## config.mk

```make
export PLATFORM = asap7
export DESIGN_NAME = fdiv_iter
export DESIGN_NICKNAME = d
export VERILOG_FILES = /design/src/rtl/fdiv_iter.sv
export SDC_FILE = /design/constraint.sdc
export NUM_CORES = 1
export LEC_CHECK = 0
export CORE_ASPECT_RATIO = 1.75
export CORE_MARGIN = 1.5
export CORE_UTILIZATION = 35
export CORNER = BC
export DETAILED_ROUTE_END_ITERATION = 16
export DONT_BUFFER_PORTS = 1
export GPL_ROUTABILITY_DRIVEN = 0
export PLACE_DENSITY = 0.52
export SLEW_MARGIN = 10
export SYNTH_ARGS = -nofsm -noshare
export SYNTH_HDL_FRONTEND = slang
export SYNTH_SLANG_ARGS = --single-unit
```

## constraint.sdc

```tcl
# times in ps, capacitances in fF
create_clock -name clk -period 850 [get_ports clk]
set_input_delay 212.5 -clock clk [delete_from_list [all_inputs] [get_ports clk]]
set_output_delay 212.5 -clock clk [all_outputs]
set_load 1 [all_outputs]
```

## src/rtl/fdiv_iter.sv

```systemverilog
// Iterative IEEE-754 single-precision divider for the EX stage: restoring radix-2,
// one quotient bit per cycle, round-to-nearest-even, subnormals flushed to zero.
module fdiv_iter #(
   parameter int unsigned Iter = 26
) (
   input  logic        clk,
   input  logic        rst,
   input  logic        start_i,
   input  logic [31:0] op_a_i,
   input  logic [31:0] op_b_i,
   input  logic        advance_i,
   output logic        busy_o,
   output logic        done_o,
   output logic [31:0] result_o,
   output logic [4:0]  fflags_o
);

   localparam logic [31:0] QNaN   = 32'h7FC0_0000;
   localparam logic [4:0]  FlagNv = 5'b10000;
   localparam logic [4:0]  FlagDz = 5'b01000;
   localparam logic [4:0]  FlagOf = 5'b00100;
   localparam logic [4:0]  FlagUf = 5'b00010;
   localparam logic [4:0]  FlagNx = 5'b00001;

   typedef enum logic [1:0] {StIdle, StDiv, StRound, StDone} state_e;

   state_e            state_q;
   logic [24:0]       rem_q;
   logic [23:0]       div_q;
   logic [Iter-1:0]   q_q;
   logic [4:0]        cnt_q;
   logic signed [9:0] exp_q;
   logic              sign_q;
   logic              done_q;
   logic [31:0]       result_q;
   logic [4:0]        fflags_q;

   // Operand unpack and special-case classification
   logic [7:0]        ea, eb;
   logic [22:0]       fa, fb;
   logic              sign;
   logic              a_nan, b_nan, a_inf, b_inf, a_zero, b_zero;
   logic signed [9:0] exp_init;

   assign ea       = op_a_i[30:23];
   assign eb       = op_b_i[30:23];
   assign fa       = op_a_i[22:0];
   assign fb       = op_b_i[22:0];
   assign sign     = op_a_i[31] ^ op_b_i[31];
   assign a_nan    = (ea == 8'hff) && (fa != 23'h0);
   assign b_nan    = (eb == 8'hff) && (fb != 23'h0);
   assign a_inf    = (ea == 8'hff) && (fa == 23'h0);
   assign b_inf    = (eb == 8'hff) && (fb == 23'h0);
   assign a_zero   = (ea == 8'h00);
   assign b_zero   = (eb == 8'h00);
   assign exp_init = $signed({2'b00, ea}) - $signed({2'b00, eb}) + 10'sd127;

   logic        spec_hit;
   logic [31:0] spec_res;
   logic [4:0]  spec_flags;

   always_comb begin
      spec_hit   = 1'b1;
      spec_res   = 32'h0;
      spec_flags = 5'h0;
      if (a_nan || b_nan) begin
         spec_res   = QNaN;
         spec_flags = ((a_nan && !fa[22]) || (b_nan && !fb[22])) ? FlagNv : 5'h0;
      end else if ((a_inf && b_inf) || (a_zero && b_zero)) begin
         spec_res   = QNaN;
         spec_flags = FlagNv;
      end else if (a_inf) begin
         spec_res = {sign, 8'hff, 23'h0};
      end else if (b_inf) begin
         spec_res = {sign, 31'h0};
      end else if (b_zero) begin
         spec_res   = {sign, 8'hff, 23'h0};
         spec_flags = FlagDz;
      end else if (a_zero) begin
         spec_res = {sign, 31'h0};
      end else begin
         spec_hit = 1'b0;
      end
   end

   // Restoring divide step
   logic              rem_ge;
   logic [24:0]       rem_sub;
   logic [24:0]       rem_next;
   logic [Iter-1:0]   q_next;

   assign rem_ge   = rem_q >= {1'b0, div_q};
   assign rem_sub  = rem_ge ? (rem_q - {1'b0, div_q}) : rem_q;
   assign rem_next = rem_sub << 1;
   assign q_next   = {q_q[Iter-2:0], rem_ge};

   // Normalize, round and range-check the finished quotient
   logic              norm;
   logic [22:0]       frac_pre;
   logic              guard, sticky, round_up;
   logic [23:0]       frac_inc;
   logic signed [9:0] exp_norm, exp_rnd;
   logic [31:0]       rnd_res;
   logic [4:0]        rnd_flags;

   assign norm     = q_q[Iter-1];
   assign frac_pre = norm ? q_q[Iter-2:2] : q_q[Iter-3:1];
   assign guard    = norm ? q_q[1] : q_q[0];
   assign sticky   = (norm & q_q[0]) | (rem_q != 25'h0);
   assign round_up = guard & (sticky | frac_pre[0]);
   assign exp_norm = norm ? exp_q : (exp_q - 10'sd1);
   // A fraction carry-out means the mantissa rolled over to 1.0 of the next binade
   assign frac_inc = {1'b0, frac_pre} + {23'h0, round_up};
   assign exp_rnd  = exp_norm + (frac_inc[23] ? 10'sd1 : 10'sd0);

   always_comb begin
      rnd_res   = {sign_q, exp_rnd[7:0], frac_inc[22:0]};
      rnd_flags = (guard | sticky) ? FlagNx : 5'h0;
      if (exp_rnd >= 10'sd255) begin
         rnd_res   = {sign_q, 8'hff, 23'h0};
         rnd_flags = FlagOf | FlagNx;
      end else if (exp_rnd <= 10'sd0) begin
         rnd_res   = {sign_q, 31'h0};
         rnd_flags = FlagUf | FlagNx;
      end
   end

   always_ff @(posedge clk or posedge rst) begin
      if (rst) begin
         state_q  <= StIdle;
         rem_q    <= '0;
         div_q    <= '0;
         q_q      <= '0;
         cnt_q    <= '0;
         exp_q    <= '0;
         sign_q   <= 1'b0;
         done_q   <= 1'b0;
         result_q <= '0;
         fflags_q <= '0;
      end else begin
         unique case (state_q)
            StIdle: begin
               if (start_i) begin
                  sign_q <= sign;
                  if (spec_hit) begin
                     result_q <= spec_res;
                     fflags_q <= spec_flags;
                     done_q   <= 1'b1;
                     state_q  <= StDone;
                  end else begin
                     rem_q   <= {2'b01, fa};
                     div_q   <= {1'b1, fb};
                     q_q     <= '0;
                     cnt_q   <= '0;
                     exp_q   <= exp_init;
                     state_q <= StDiv;
                  end
               end
            end
            StDiv: begin
               rem_q <= rem_next;
               q_q   <= q_next;
               cnt_q <= cnt_q + 5'd1;
               if (cnt_q == 5'(Iter - 1)) begin
                  state_q <= StRound;
               end
            end
            StRound: begin
               result_q <= rnd_res;
               fflags_q <= rnd_flags;
               exp_q    <= exp_rnd;
               done_q   <= 1'b1;
               state_q  <= StDone;
            end
            StDone: begin
               if (advance_i) begin
                  done_q  <= 1'b0;
                  state_q <= StIdle;
               end
            end
            default: state_q <= StIdle;
         endcase
      end
   end

   assign busy_o   = start_i & ~done_q;
   assign done_o   = done_q;
   assign result_o = result_q;
   assign fflags_o = fflags_q;

endmodule

```

== After elaboration in Yosys (flattened, before gate mapping) ==
Index checks and enable logic that the tools add are counted.

* Add/subtract/negate cells: 7
* Multiply operators: 0
* Div/mod/pow operators: 0
* $lt $le $gt $ge: 3
* Equal/unequal tests: 11
* Shift-type cells: 0
* Multiplexer cells: 55
* Bitwise gates (word level): 9
* Reductions and logical operators: 31

{| class="wikitable"
|+ Operators with widths
! kind !! number
|-
| two-way mux 32 bit || 8
|-
| case mux 32 bit (2 select lines) || 1
|-
| two-way mux 31 bit || 2
|-
| two-way mux 26 bit || 2
|-
| case mux 26 bit (2 select lines) || 1
|-
| two-way mux 25 bit || 2
|-
| case mux 25 bit (2 select lines) || 1
|-
| zero test 23 bit || 2
|-
| nonzero test 23 bit || 2
|-
| two-way mux 5 bit || 7
|-
| two-way mux 10 bit || 3
|-
| greater-or-equal comparator 25 x 24 -> 1 bit || 1
|-
| nonzero test 25 bit || 1
|-
| adder 23 x 1 -> 24 bit || 1
|-
| two-way mux 24 bit || 1
|-
| subtractor 24 bit || 1
|-
| two-way mux 23 bit || 1
|-
| case mux 10 bit (2 select lines) || 1
|-
| case mux 5 bit (2 select lines) || 2
|-
| equality test 8 bit, second input constant || 2
|-
| zero test 8 bit || 2
|-
| AND reduction 3 bit || 5
|-
| two-way mux 1 bit || 12
|-
| two-way mux 4 bit || 3
|-
| 27 further kinds || 52
|}

* Register bits: 131
* Latch bits: 0
* Memory bits (writable): 0
* Memory bits (read-only): 0
* Bits of input ports: 68
* Output and inout port bits: 39
* Logic and storage cells: 126
* Memories: 0

== Depth between registers and ports, before layout ==
Gate-level depths: netlist of run 1.

* Depth after elaboration: 11
* Depth in mapped cells: 18
* Gate-level depth less buffers: 18

== Least setup slack after synthesis of run 1 ==
No wires, ideal clock.

* Kind: input port to flip-flop
* Start point: input port op_b_i[23]
* End point: register exp_q[8]
* Library setup time: 14.8 ps
* Data arrival time: 518.9 ps
* Data required time: 835.2 ps
* Slack: 316.3 ps
* Stages on the path: 18
* Path buffers: 1
* Path through: BUFx2 > NAND2x1 > MAJx2 > FAx1 > INVx1 > FAx1 > INVx1 > FAx1 > INVx1 > FAx1 > INVx1 > FAx1 > INVx1 > FAx1 > AO21x1 > XNOR2x2 > OA211x2 > AO21x1

* Longest elaborated chain between the ends: 8
* Elaborated cells on any way between the ends: 20
* Those cells by class: add/sub: 2; eq/ne: 2; mux: 8; reduce/logical: 8

{| class="wikitable"
|+ Ends and longest elaborated chain
! what !! RTL line !! RTL
|-
| start: declaration || 10 || <nowiki>input logic [31:0] op_b_i,</nowiki>
|-
| branches (longest 8 deep; another with adder 9 x 8 -> 10 bit) || -- ||
|-
| end signal: assignment || 155 || <nowiki>exp_q <= exp_init;</nowiki>
|-
| end signal: assignment || 171 || <nowiki>exp_q <= exp_rnd;</nowiki>
|-
| end: declaration || 32 || <nowiki>logic signed [9:0] exp_q;</nowiki>
|}

Several ways; the timed one is not identified. The select of a mux whose other input is x is not followed.
A chain may end at the register's enable or synchronous reset.

== Final worst setup path of run 1 ==
* Start point: input port op_b_i[30]
* End point: register fflags_q[3], in the netlist fflags_o[3]

* Longest elaborated chain between the ends: 9
* Elaborated cells on any way between the ends: 23
* Those cells by class: eq/ne: 2; mux: 13; reduce/logical: 8

{| class="wikitable"
|+ Ends and longest elaborated chain
! what !! RTL line !! RTL
|-
| zero test 8 bit / equality test 8 bit (equally long branches) || 55, 51, 53 ||
|-
| two-way mux 4 bit / logical AND 1 bit (equally long branches) || 76, 53 ||
|-
| two-way mux 4 bit / logical AND 1 bit (equally long branches) || 74, 69 ||
|-
| two-way mux 4 bit / logical OR 1 bit (equally long branches) || 72, 69 ||
|-
| two-way mux 5 bit || 69 || <nowiki>end else if ((a_inf && b_inf) || (a_zero && b_zero)) begin</nowiki>
|-
| two-way mux 5 bit || 66 || <nowiki>if (a_nan || b_nan) begin</nowiki>
|-
| two-way mux 5 bit || 145 || <nowiki>if (spec_hit) begin</nowiki>
|-
| two-way mux 5 bit || 143 || <nowiki>if (start_i) begin</nowiki>
|-
| case mux 5 bit (2 select lines) || 141 || <nowiki>unique case (state_q)</nowiki>
|-
| end signal: assignment || 147 || <nowiki>fflags_q <= spec_flags;</nowiki>
|-
| end signal: assignment || 170 || <nowiki>fflags_q <= rnd_flags;</nowiki>
|-
| end: declaration || 36 || <nowiki>logic [4:0] fflags_q;</nowiki>
|}

Several ways; a longest one is shown, not always the timed one. The select of a mux whose other input is x is not followed.

==> out/summary.txt, run 1 <==
minimum clock period - 514 ps
CTS HTree Levels - 4
largest area contributor in the netlist - DFFASRHQNx1
nets - 1248
Layout area overhead - 10.1%
register area - 49.7 µm²
outcome - completed
Std-Cell Rows - 99
Die Wd - 18.4 µm
Hold WS - 38.5 ps
Area contributors post-synth - DFFASRHQNx1 (34%), XNOR2x2 (9.2%), AO21x1 (6.1%)
VDD IR-drop max - 3.54 mV
critical path peak fanout - 33
DP Area - 151 µm²
Via density - 7.31
WL M2 - 1240 µm
hold crit path type - flop to flop
GRT overflow - 0
post-synthesis sequential area ratio - 0.344
HPWL Detailed - 2680 µm
vias in the first global route - 9419
DR pass1 iterations - 3
Slew headroom - 0.332
CTS Buf Count - 17
area of the mapped netlist - 145 µm²
Longest Clk Path Bufs - 2
WHS Path Cells - 1
Die H - 29.9 µm
area fraction of the dominant cell type after synthesis - 0.344
RSZ-0062 raised after global routing - false
area fraction in and, or, nand and nor cells after synthesis - 0.201
Avg Cell Area, Syn - 0.133 µm²
antenna cells - 0
CP Launch Point - op_b_i[30]
Hold-fix buffers, CTS - 0
reg2reg end - result_o[24]
Clock Sink Count - 131
first-pass GRT wire length - 5360 µm
fin worst setup slack - 336 ps
Sum Neg Setup Slack - 0 ps
largest family of logic cells by synthesized area - compound AO/OA/AOI/OAI gates
Final setup viols - 0
Critical Path RT - 891 ps
CORE AREA - 410 µm²
PwrDens - 14000 nW/µm²
worst-margin pin slew - 214 ps
most frequent cells in the layout - INVx1 (139), DFFASRHQNx1 (131), TIEHIx1 (131), AO21x1 (101), XNOR2x2 (83)
commonest non-fill, non-tap cell in the layout - INVx1
die area - 549 µm²
# IOs - 107
Syn Inst Count - 1086
Root Buffer - BUFx8
WP data arrival - 555 ps
post-route cell area - 159 µm²
clock-pin slew on the worst setup and hold paths - 10 ps
pre-CTS WS - 285 ps
reg2reg start - q_q[25]
Initial DRC Count - 219
crit path launch type - primary input
fillcell total - 2094
fmax - 1950 MHz
final critical-path share of the clock period - 0.604
CTS tree - built
static leakage - 0.0857 µW
DR WL/cell - 2.56 µm
post-synthesis xor/xnor area fraction - 0.107
synthesized-area fraction occupied by adder cells - 0.0217
Multi-input gate area - 83.6 µm²
Starting Density - 0.353
final setup skew - 5.48 ps
max-cap violations - 0
ANT nets after route - 0
crit path capture type - flop
Post-Route WL - 3540 µm
Final Max Slew Viols - 0
yosys warns - 1
compound-gate portion of the synthesized area - 0.250
final hold vios - 0
register bit total from synthesis - 131
vias - 10.1k
DRC errors left - 0
Hold Path End - result_o[25]
Clock Latency Late Sink - 61 ps
share of cells above drive strength 1 - 0.279
WS Path Type - primary input to flop
GRT Resource Usage Total - 0.0773
number of I/O port buffers - 0
M4 WL - 241 µm
CTS resizes - 0
WL M3 - 1960 µm
R2R setup slack - 377 ps
count of cell types in the netlist - 41
post-CTS setup buffer count - 0
largest net degree at the start of global routing - 85
hold_sp - result_o[25]
worst r2r path cells - 12
[metrics by stage]
| stage | instances | utilization | power [µW] |
|---|---|---|---|
| floorplan | 1216 | - | 1800 |
| global placement | 1352 | 0.369 | 1910 |
| detailed placement | 1352 | 0.369 | 1910 |
| CTS | 1384 | 0.388 | 2240 |
| global route | 1384 | 0.388 | 2320 |
| finish | 1384 | 0.388 | 2230 |
[cells by family after synthesis]
logic type / after synthesis
and+or+nand+nor: 307
AOI/OAI and AO/OA: 325
DFF: 131
buffers and inverters: 206
other: 1
adders and majority gates: 20
xor gates and xnor gates: 96
[layer usage]
metal / GRT usage / part of all wire
M7: 0 / 0
M6: 0 / 0
M2: 0.151 / 0.35
M3: 0.177 / 0.55
M5: 0.0216 / 0.028
M4: 0.0232 / 0.068
[critical path, stage by stage]
cell     delay (ps)
OR4x1            25
OR5x1            44
AND4x1           22
AND3x1           66
OR3x1           103
OR4x1            49
OAI21x1           7
[cell usage after synthesis]
library cell    n
NOR2x1         19
MAJx2          13
FAx1            7
OAI22x1        26
OA222x2         1
OR5x1          11
XNOR2x2        83
XOR2x2         13
OAI21x1        25
AND2x4          1
NOR3x1          3
OA31x2          4
OA211x2        26
BUFx3           3
OR2x2          13
AO31x2          2
OR4x1          21
DFFASRHQNx1   131
AND4x2          1
AOI21x1        15
OR3x1          29
AOI22x1         8
AOI211x1        4
TIEHIx1         1
OA22x2          3
AO22x1          4
AND5x1          5
AO32x1         28
AO221x1         4
AND4x1         21
NAND2x1        71
INVx1         140
OA21x2         74
NAND3x1         8
AND3x2          1
AO21x1        101
AND5x2          1
AND3x1         44
BUFx6f          3
BUFx2          60
AND2x2         58
[how the worst max path moves through the flow]
stage	cells past startpoint	endpoint	slack (ps)
2_1_floorplan	18	exp_q[8]	316
3_3_place_gp	7	fflags_o[4]	287
3_5_place_dp	7	result_o[26]	285
4_1_cts	7	result_o[26]	345
5_1_grt	7	fflags_o[3]	330
6_report	7	fflags_o[3]	336
[sequential cells by signal (all words and copies together), names as in the netlist, 2 cells and up]
name and count:
state_q 2, q_q 26, fflags_o 5, result_o 32
rem_q 25, cnt_q 5, exp_q 10, div_q 24
[where the power goes]
group	internal, µW	switching, µW	total (µW)	leakage (µW)
combinational	741	624	1370	0.0642
clock	200	130	330	0.00671
sequential	386	152	538	0.0148
[final cells by class]
| cell class | count | share of cell area |
|---|---|---|
| Multi-Input combinational cell | 748 | 0.526 |
| Clock inverter | 14 | 0.0141 |
| Inverter | 140 | 0.0387 |
| Tap cell | 198 | 0.0363 |
| Clock buffer | 18 | 0.0348 |
| Tie cell | 131 | 0.0360 |
| Sequential cell | 131 | 0.312 |
| Timing Repair Buffer | 4 | 0.00257 |
(Power assumes the default switching activity.)
==> run 2, diff against run 1 <==
Settings changed: PLACE_DENSITY 0.52 to 0.54.
Clock period 850 ps to 430 ps, I/O delays scaled along.
==> run 2 against run 1 <==
Highest routed layer is now M7. Largest power group unchanged. Combinational power grew 99%. Critical path depth grew 4. Register-to-register slack lost 350 ps. Sequential power rose by 99%. Total power increased by 100%. Clock-buffer cell count up 8.
==> out/summary.txt, run 2 (synthesis gave the netlist of run 1 again) <==
GRT overflow - 0 (unchanged)
most frequent cells in the layout - INVx1 (139), DFFASRHQNx1 (131), TIEHIx1 (131), AO21x1 (101), XNOR2x2 (83)
number of I/O port buffers - 0 (unchanged)
final hold vios - 0 (unchanged)
fillcell total - 2044 (-2.4%)
minimum clock period - 406 ps
post-CTS setup buffer count - 0 (unchanged)
DR WL/cell - 2.52 µm (-1.6%)
Largest register FFs - 32 (unchanged)
vias in the first global route - 9544 (+1.3%)
WS Path Type - flop to flop
CTS HTree Levels - 4 (unchanged)
Post-Route WL - 3520 µm (-0.59%)
final setup skew - 8.22 ps (+2.75 ps)
clock-pin slew on the worst setup and hold paths - 9 ps (about the same)
crit path launch type - flop
final core area utilization - 0.391 (+0.00260)
Final Max Slew Viols - 0 (unchanged)
Final setup viols - 0 (unchanged)
# IOs - 107 (unchanged)
fin worst setup slack - 23.5 ps (-313 ps)
Std-Cell Rows - 99 (unchanged)
Hold-fix buffers, CTS - 0 (unchanged)
Sum Neg Setup Slack - 0 ps (unchanged)
antenna cells - 0 (unchanged)
static leakage - 0.0878 µW (+2.5%)
Multi-input gate area - 83.6 µm² (unchanged)
Longest Clk Path Bufs - 2 (unchanged)
Starting Density - 0.353 (unchanged)
CTS resizes - 0 (unchanged)
Sequential Power Share - 0.239 (-0.002)
Placed Cells - 1366 (+1.0%)
fmax - 2460 MHz
most frequent CP cell - AND3x1
worst path bufs/invs - 1 (+1)
Clock Sink Count - 131 (unchanged)
CORE AREA - 410 µm² (unchanged)
fin cells - 1398 (+1.0%)
Critical-path top delay cell - DFFASRHQNx1
PwrDens - 27900 nW/µm² (+99%)
pre-CTS WS - -1.07 ps (-286 ps)
CTS tree - built
RSZ-0062 raised after global routing - false
max-cap violations - 0 (unchanged)
largest net degree at the start of global routing - 55 (-35%)
Via density - 7.34 (+0.39%)
DR pass1 iterations - 4 (+1)
crit path capture type - flop
ANT nets after route - 0 (unchanged)
critical path peak fanout - 15 (-55%)
outcome - completed
worst-margin pin slew - 171 ps (-42.8 ps)
Int Pwr - 2700 µW (+100%)
hold crit path type - flop to flop
Net Switching - 1770 µW (+95%)
Initial DRC Count - 277 (+26%)
vias - 10.3k (+1.4%)
die area - 549 µm² (unchanged)
DRC errors left - 0 (unchanged)
crit-path cells - INVx1, NAND2x1, AND5x2, AND4x1, AND3x1, AND3x1, XNOR2x2, OR4x1, OA31x2, OA211x2, AOI22x1
share of cells above drive strength 1 - 0.288 (+0.00841)
Critical Path RT - 473 ps (-418 ps)
Top delay family on crit path - simple AND/OR/NAND/NOR gates
WP data arrival - 450 ps (-105 ps)
final critical-path share of the clock period - 0.945
HPWL Detailed - 2720 µm (+1.6%)
clock share of power - 0.152 (+0.004)
commonest non-fill, non-tap cell in the layout - INVx1
first-pass GRT wire length - 5320 µm (-0.80%)
switching share of power - 0.396 (-0.00997)
VDD IR-drop max - 6.42 mV (+81%)
R2R setup slack - 24 ps (-354 ps)
Layout area overhead - 10.8%
Root Buffer - BUFx8
register area - 49.7 µm² (unchanged)
Die H - 29.9 µm (unchanged)
CTS Buf Count - 17 (unchanged)
post-route cell area - 160 µm² (+0.67%)
Worst path max stage delay - 48 ps (-55 ps)
GRT Resource Usage Total - 0.0763 (-0.00101)
nets - 1262 (+1.1%)
logic gate share of total power - 0.609 (-0.002)
Die Wd - 18.4 µm (unchanged)
Slew headroom - 0.466 (+0.134)
Clock Latency Late Sink - 63 ps (about the same)
DP Area - 153 µm² (+1.0%)
run 2: final cells by class:
type / count / area share
repair buffers: 18 / 0.0124
inverters: 140 / 0.0384
flip-flops and latches: 131 / 0.310
clock buffers: 26 / 0.0425
well taps: 198 / 0.0360
multi-input cells: 748 / 0.522
clock inverters: 6 / 0.00291
tie cells: 131 / 0.0358
run 2: power by group through the flow:
stage | clock (µW) | combinational, µW | sequential [µW]
finish | 681 | 2720 | 1070
global route | 708 | 2830 | 1090
CTS | 687 | 2730 | 1070
detailed placement | 0 | 2720 | 1080
global placement | 0 | 2710 | 1080
floorplan | 0 | 2590 | 974
run 2: metal layers:
layer,GRT usage,routed length (µm),vias up
M7,0,3,-
M6,0,0,2
M5,0.0224,117,2
M4,0.0225,277,69
M3,0.177,1950,460
M2,0.146,1170,5902
M1,-,-,3823
run 2: worst paths after layout:
path,startpoint,endpoint,cells after the start
min in group asynchronous,rst,exp_q[9],1
setup / recovery,q_q[25],result_o[27],11
max in group asynchronous,rst,rem_q[5],2
setup reg to reg,q_q[25],result_o[27],11
hold / removal,result_o[14],result_o[14],1
hold reg to reg,result_o[14],result_o[14],1
run 2: per-stage QoR:
| step | total power [µW] | hold slack, ps |
|---|---|---|
| finish | 4470 | 38.9 |
| global route | 4630 | 39.4 |
| detailed placement | 3800 | 38.6 |
| global placement | 3790 | 38.5 |
| CTS | 4490 | 38.8 |
| floorplan | 3560 | 36.9 |
==> run 3, diff against run 2 <==
Settings changed: ABC_AREA set to 1.
==> run 3 against run 2 <==
Sequential power down 24%. Global-route usage shrank 0.47 points. Non-clock buffer count increased by 15. Worst hold slack worse by 1.3 ps. Synthesized area up 9.7%. Combinational power is 3% lower. Critical path type unchanged. Largest cell class unchanged. Largest power group unchanged. Highest routed layer is now M5.
==> out/summary.txt, run 3 <==
outcome - completed
Root Buffer - BUFx8
Critical-path top delay cell - DFFASRHQNx1
CP Launch Point - q_q[25]
ANT nets after route - 0 (unchanged)
post-synthesis xor/xnor area fraction - 0.0739 (-0.0326)
WHS Path Cells - 1 (unchanged)
DR pass1 iterations - 4 (unchanged)
area fraction in and, or, nand and nor cells after synthesis - 0.282 (+0.0810)
max-cap violations - 0 (unchanged)
logic gate share of total power - 0.645 (+0.036)
clock-pin slew on the worst setup and hold paths - 12 ps (+2 ps)
worst path bufs/invs - 3 (+2)
Int Pwr - 2140 µW (-21%)
vias - 10.6k (+3.1%)
commonest non-fill, non-tap cell in the layout - INVx1
CTS tree - built
die area - 595 µm² (+8.4%)
WP data arrival - 445 ps (-5 ps)
GRT overflow - 0 (unchanged)
RSZ-0062 raised after global routing - false
area fraction of the dominant cell type after synthesis - 0.313 (-0.0303)
main flop type after synthesis - DFFASRHQNx1
# IOs - 107 (unchanged)
WS Path Type - flop to flop
Slew headroom - 0.580 (+0.114)
Final setup viols - 0 (unchanged)
Setup crit end - result_o[10]
final critical-path share of the clock period - 0.930 (-0.0156)
count of cell types in the netlist - 42 (+2.4%)
final core area utilization - 0.397 (+0.00568)
Clock Latency Late Sink - 61 ps (about the same)
clock share of power - 0.156 (+0.004)
crit path launch type - flop
Sum Neg Setup Slack - 0 ps (unchanged)
share of cells above drive strength 1 - 0.181 (-0.106)
R2R setup slack - 30 ps (+7 ps)
VDD IR-drop max - 6.69 mV (+4.2%)
Die H - 31.2 µm (+4.2%)
hold crit path type - flop to flop
Avg Cell Area, Syn - 0.126 µm² (-5.3%)
minimum clock period - 400 ps (-6.73 ps)
nets - 1470 (+16%)
Syn Inst Count - 1258 (+16%)
Final Max Slew Viols - 0 (unchanged)
crit-path cells - BUFx6f, NAND2x1, NOR2x1, AND2x2, XOR2x2, NOR2x1, NAND2x1, NOR2x2, NAND2x2, OA21x2, NOR2x2, INVx1, AND2x2, NAND3x2, BUFx6f, OAI21x1
first-pass GRT wire length - 5390 µm (+1.3%)
PwrDens - 23100 nW/µm² (-17%)
Stages on worst setup path - 16 (+5)
critical path peak fanout - 37 (+22)
reg2reg end - result_o[10]
switching share of power - 0.477 (+0.0807)
Largest register FFs - 32 (unchanged)
DRC errors left - 0 (unchanged)
GRT Resource Usage Total - 0.0717 (-0.00466)
CTS HTree Levels - 4 (unchanged)
worst r2r path cells - 16 (+5)
Initial DRC Count - 164 (-41%)
area of the mapped netlist - 159 µm² (+9.7%)
CORE AREA - 446 µm² (+8.8%)
Std-Cell Rows - 103 (+4.0%)
compound-gate portion of the synthesized area - 0.240 (-0.00950)
static leakage - 0.0921 µW (+4.8%)
largest family of logic cells by synthesized area - simple AND/OR/NAND/NOR gates
register bit total from synthesis - 131 (unchanged)
fmax - 2500 MHz (+1.7%)
Async S/R FF share, synth - 1.00 (unchanged)
post-synthesis sequential area ratio - 0.313 (-0.0303)
vias in the first global route - 10.1k (+6.1%)
Die Wd - 19.1 µm (+3.9%)
number of I/O port buffers - 0 (unchanged)
Sequential Power Share - 0.199 (-0.040)
Starting Density - 0.355 (+0.00282)
Area contributors post-synth - DFFASRHQNx1 (31%), NAND2x1 (9.6%), OAI21x1 (7.8%)
worst-margin pin slew - 134 ps (-36.5 ps)
Net Switching - 1940 µW (+9.8%)
Commonest cells post-synth - INVx1 (188), NAND2x1 (174), DFFASRHQNx1 (131), NOR2x1 (127), OAI21x1 (106)
Hold-fix buffers, CTS - 0 (unchanged)
Worst path max stage delay - 57 ps (+9 ps)
reg2reg start - q_q[25]
most frequent cells in the layout - INVx1 (187), NAND2x1 (174), DFFASRHQNx1 (131), TIEHIx1 (131), NOR2x1 (127)
post-CTS setup buffer count - 0 (unchanged)
Post-Route WL - 3470 µm (-1.5%)
largest area contributor in the netlist - DFFASRHQNx1
final hold vios - 0 (unchanged)
HPWL Detailed - 2820 µm (+3.5%)
synthesized-area fraction occupied by adder cells - 0.0107 (-0.0110)
count leader, synth - INVx1
Layout area overhead - 11.6%
final setup skew - 5.68 ps (-2.54 ps)
CTS resizes - 0 (unchanged)
Critical Path RT - 475 ps (+2 ps)
antenna cells - 0 (unchanged)
Longest Clk Path Bufs - 2 (unchanged)
Top delay family on crit path - simple AND/OR/NAND/NOR gates
Clock Sink Count - 131 (unchanged)
Via density - 6.55 (-11%)
crit path capture type - flop
largest net degree at the start of global routing - 48 (-13%)
yosys warns - 1 (unchanged)
CTS Buf Count - 17 (unchanged)
DR WL/cell - 2.15 µm (-15%)
==> run 3: worst min-delay path by stage <==
stage | start | end | slack, ps
finish | cnt_q[2] | cnt_q[2] | 38
global route | cnt_q[2] | cnt_q[2] | 39
CTS | cnt_q[2] | cnt_q[2] | 38
detailed placement | cnt_q[2] | cnt_q[2] | 38
global placement | cnt_q[2] | cnt_q[2] | 38
floorplan | cnt_q[2] | cnt_q[2] | 36
==> run 3: through the flow <==
stage	instances	worst slack, ps	instance area [µm²]	hold slack [ps]	power, µW
floorplan	1388	20.7	164	36.2	3200
global placement	1582	13.7	169	37.5	3450
detailed placement	1582	9.30	169	37.7	3470
CTS	1614	33.1	177	37.8	4110
global route	1614	17.0	177	38.8	4250
finish	1614	30.3	177	37.5	4080
==> run 3: area by class of cell <==
cell class / instances / area, µm²
Fill cell: 2273 / 269
Multi-Input combinational cell: 891 / 96.2
Sequential cell: 131 / 49.7
Inverter: 190 / 8.40
Tap cell: 206 / 6.01
Tie cell: 131 / 5.73
Clock buffer: 17 / 5.31
Timing Repair Buffer: 33 / 3.30
Clock inverter: 15 / 2.30
==> run 3: kinds of logic after synthesis <==
| logic type | Yosys count |
|---|---|
| XOR/XNOR | 73 |
| other | 1 |
| AO/OA/AOI/OAI | 344 |
| flip-flops | 131 |
| buffers and inverters | 235 |
| adder cells (fa/ha/maj) | 9 |
| AND/OR/NAND/NOR | 465 |
==> run 3: power groups by stage <==
stage	clock (µW)	combinational [µW]	sequential, µW
2_1_floorplan	0	2400	800
3_3_place_gp	0	2640	819
3_5_place_dp	0	2650	820
4_1_cts	648	2650	813
5_1_grt	665	2770	823
6_report	638	2630	810
==> run 3: per-layer routing <==
metal  routed length, µm  global-route usage
M3                  1950               0.167
M7                     0                   0
M4                   243              0.0205
M6                     0                   0
M2                  1180               0.137
M5                    97              0.0193
==> run 3: worst register-to-register path, stage by stage, from the launching register on <==
cell	delay, ps
DFFASRHQNx1	57
BUFx6f	34
NAND2x1	27
NOR2x1	16
AND2x2	21
XOR2x2	31
NOR2x1	17
NAND2x1	17
NOR2x2	19
NAND2x2	15
OA21x2	24
NOR2x2	13
INVx1	13
AND2x2	22
NAND3x2	16
BUFx6f	30
OAI21x1	13
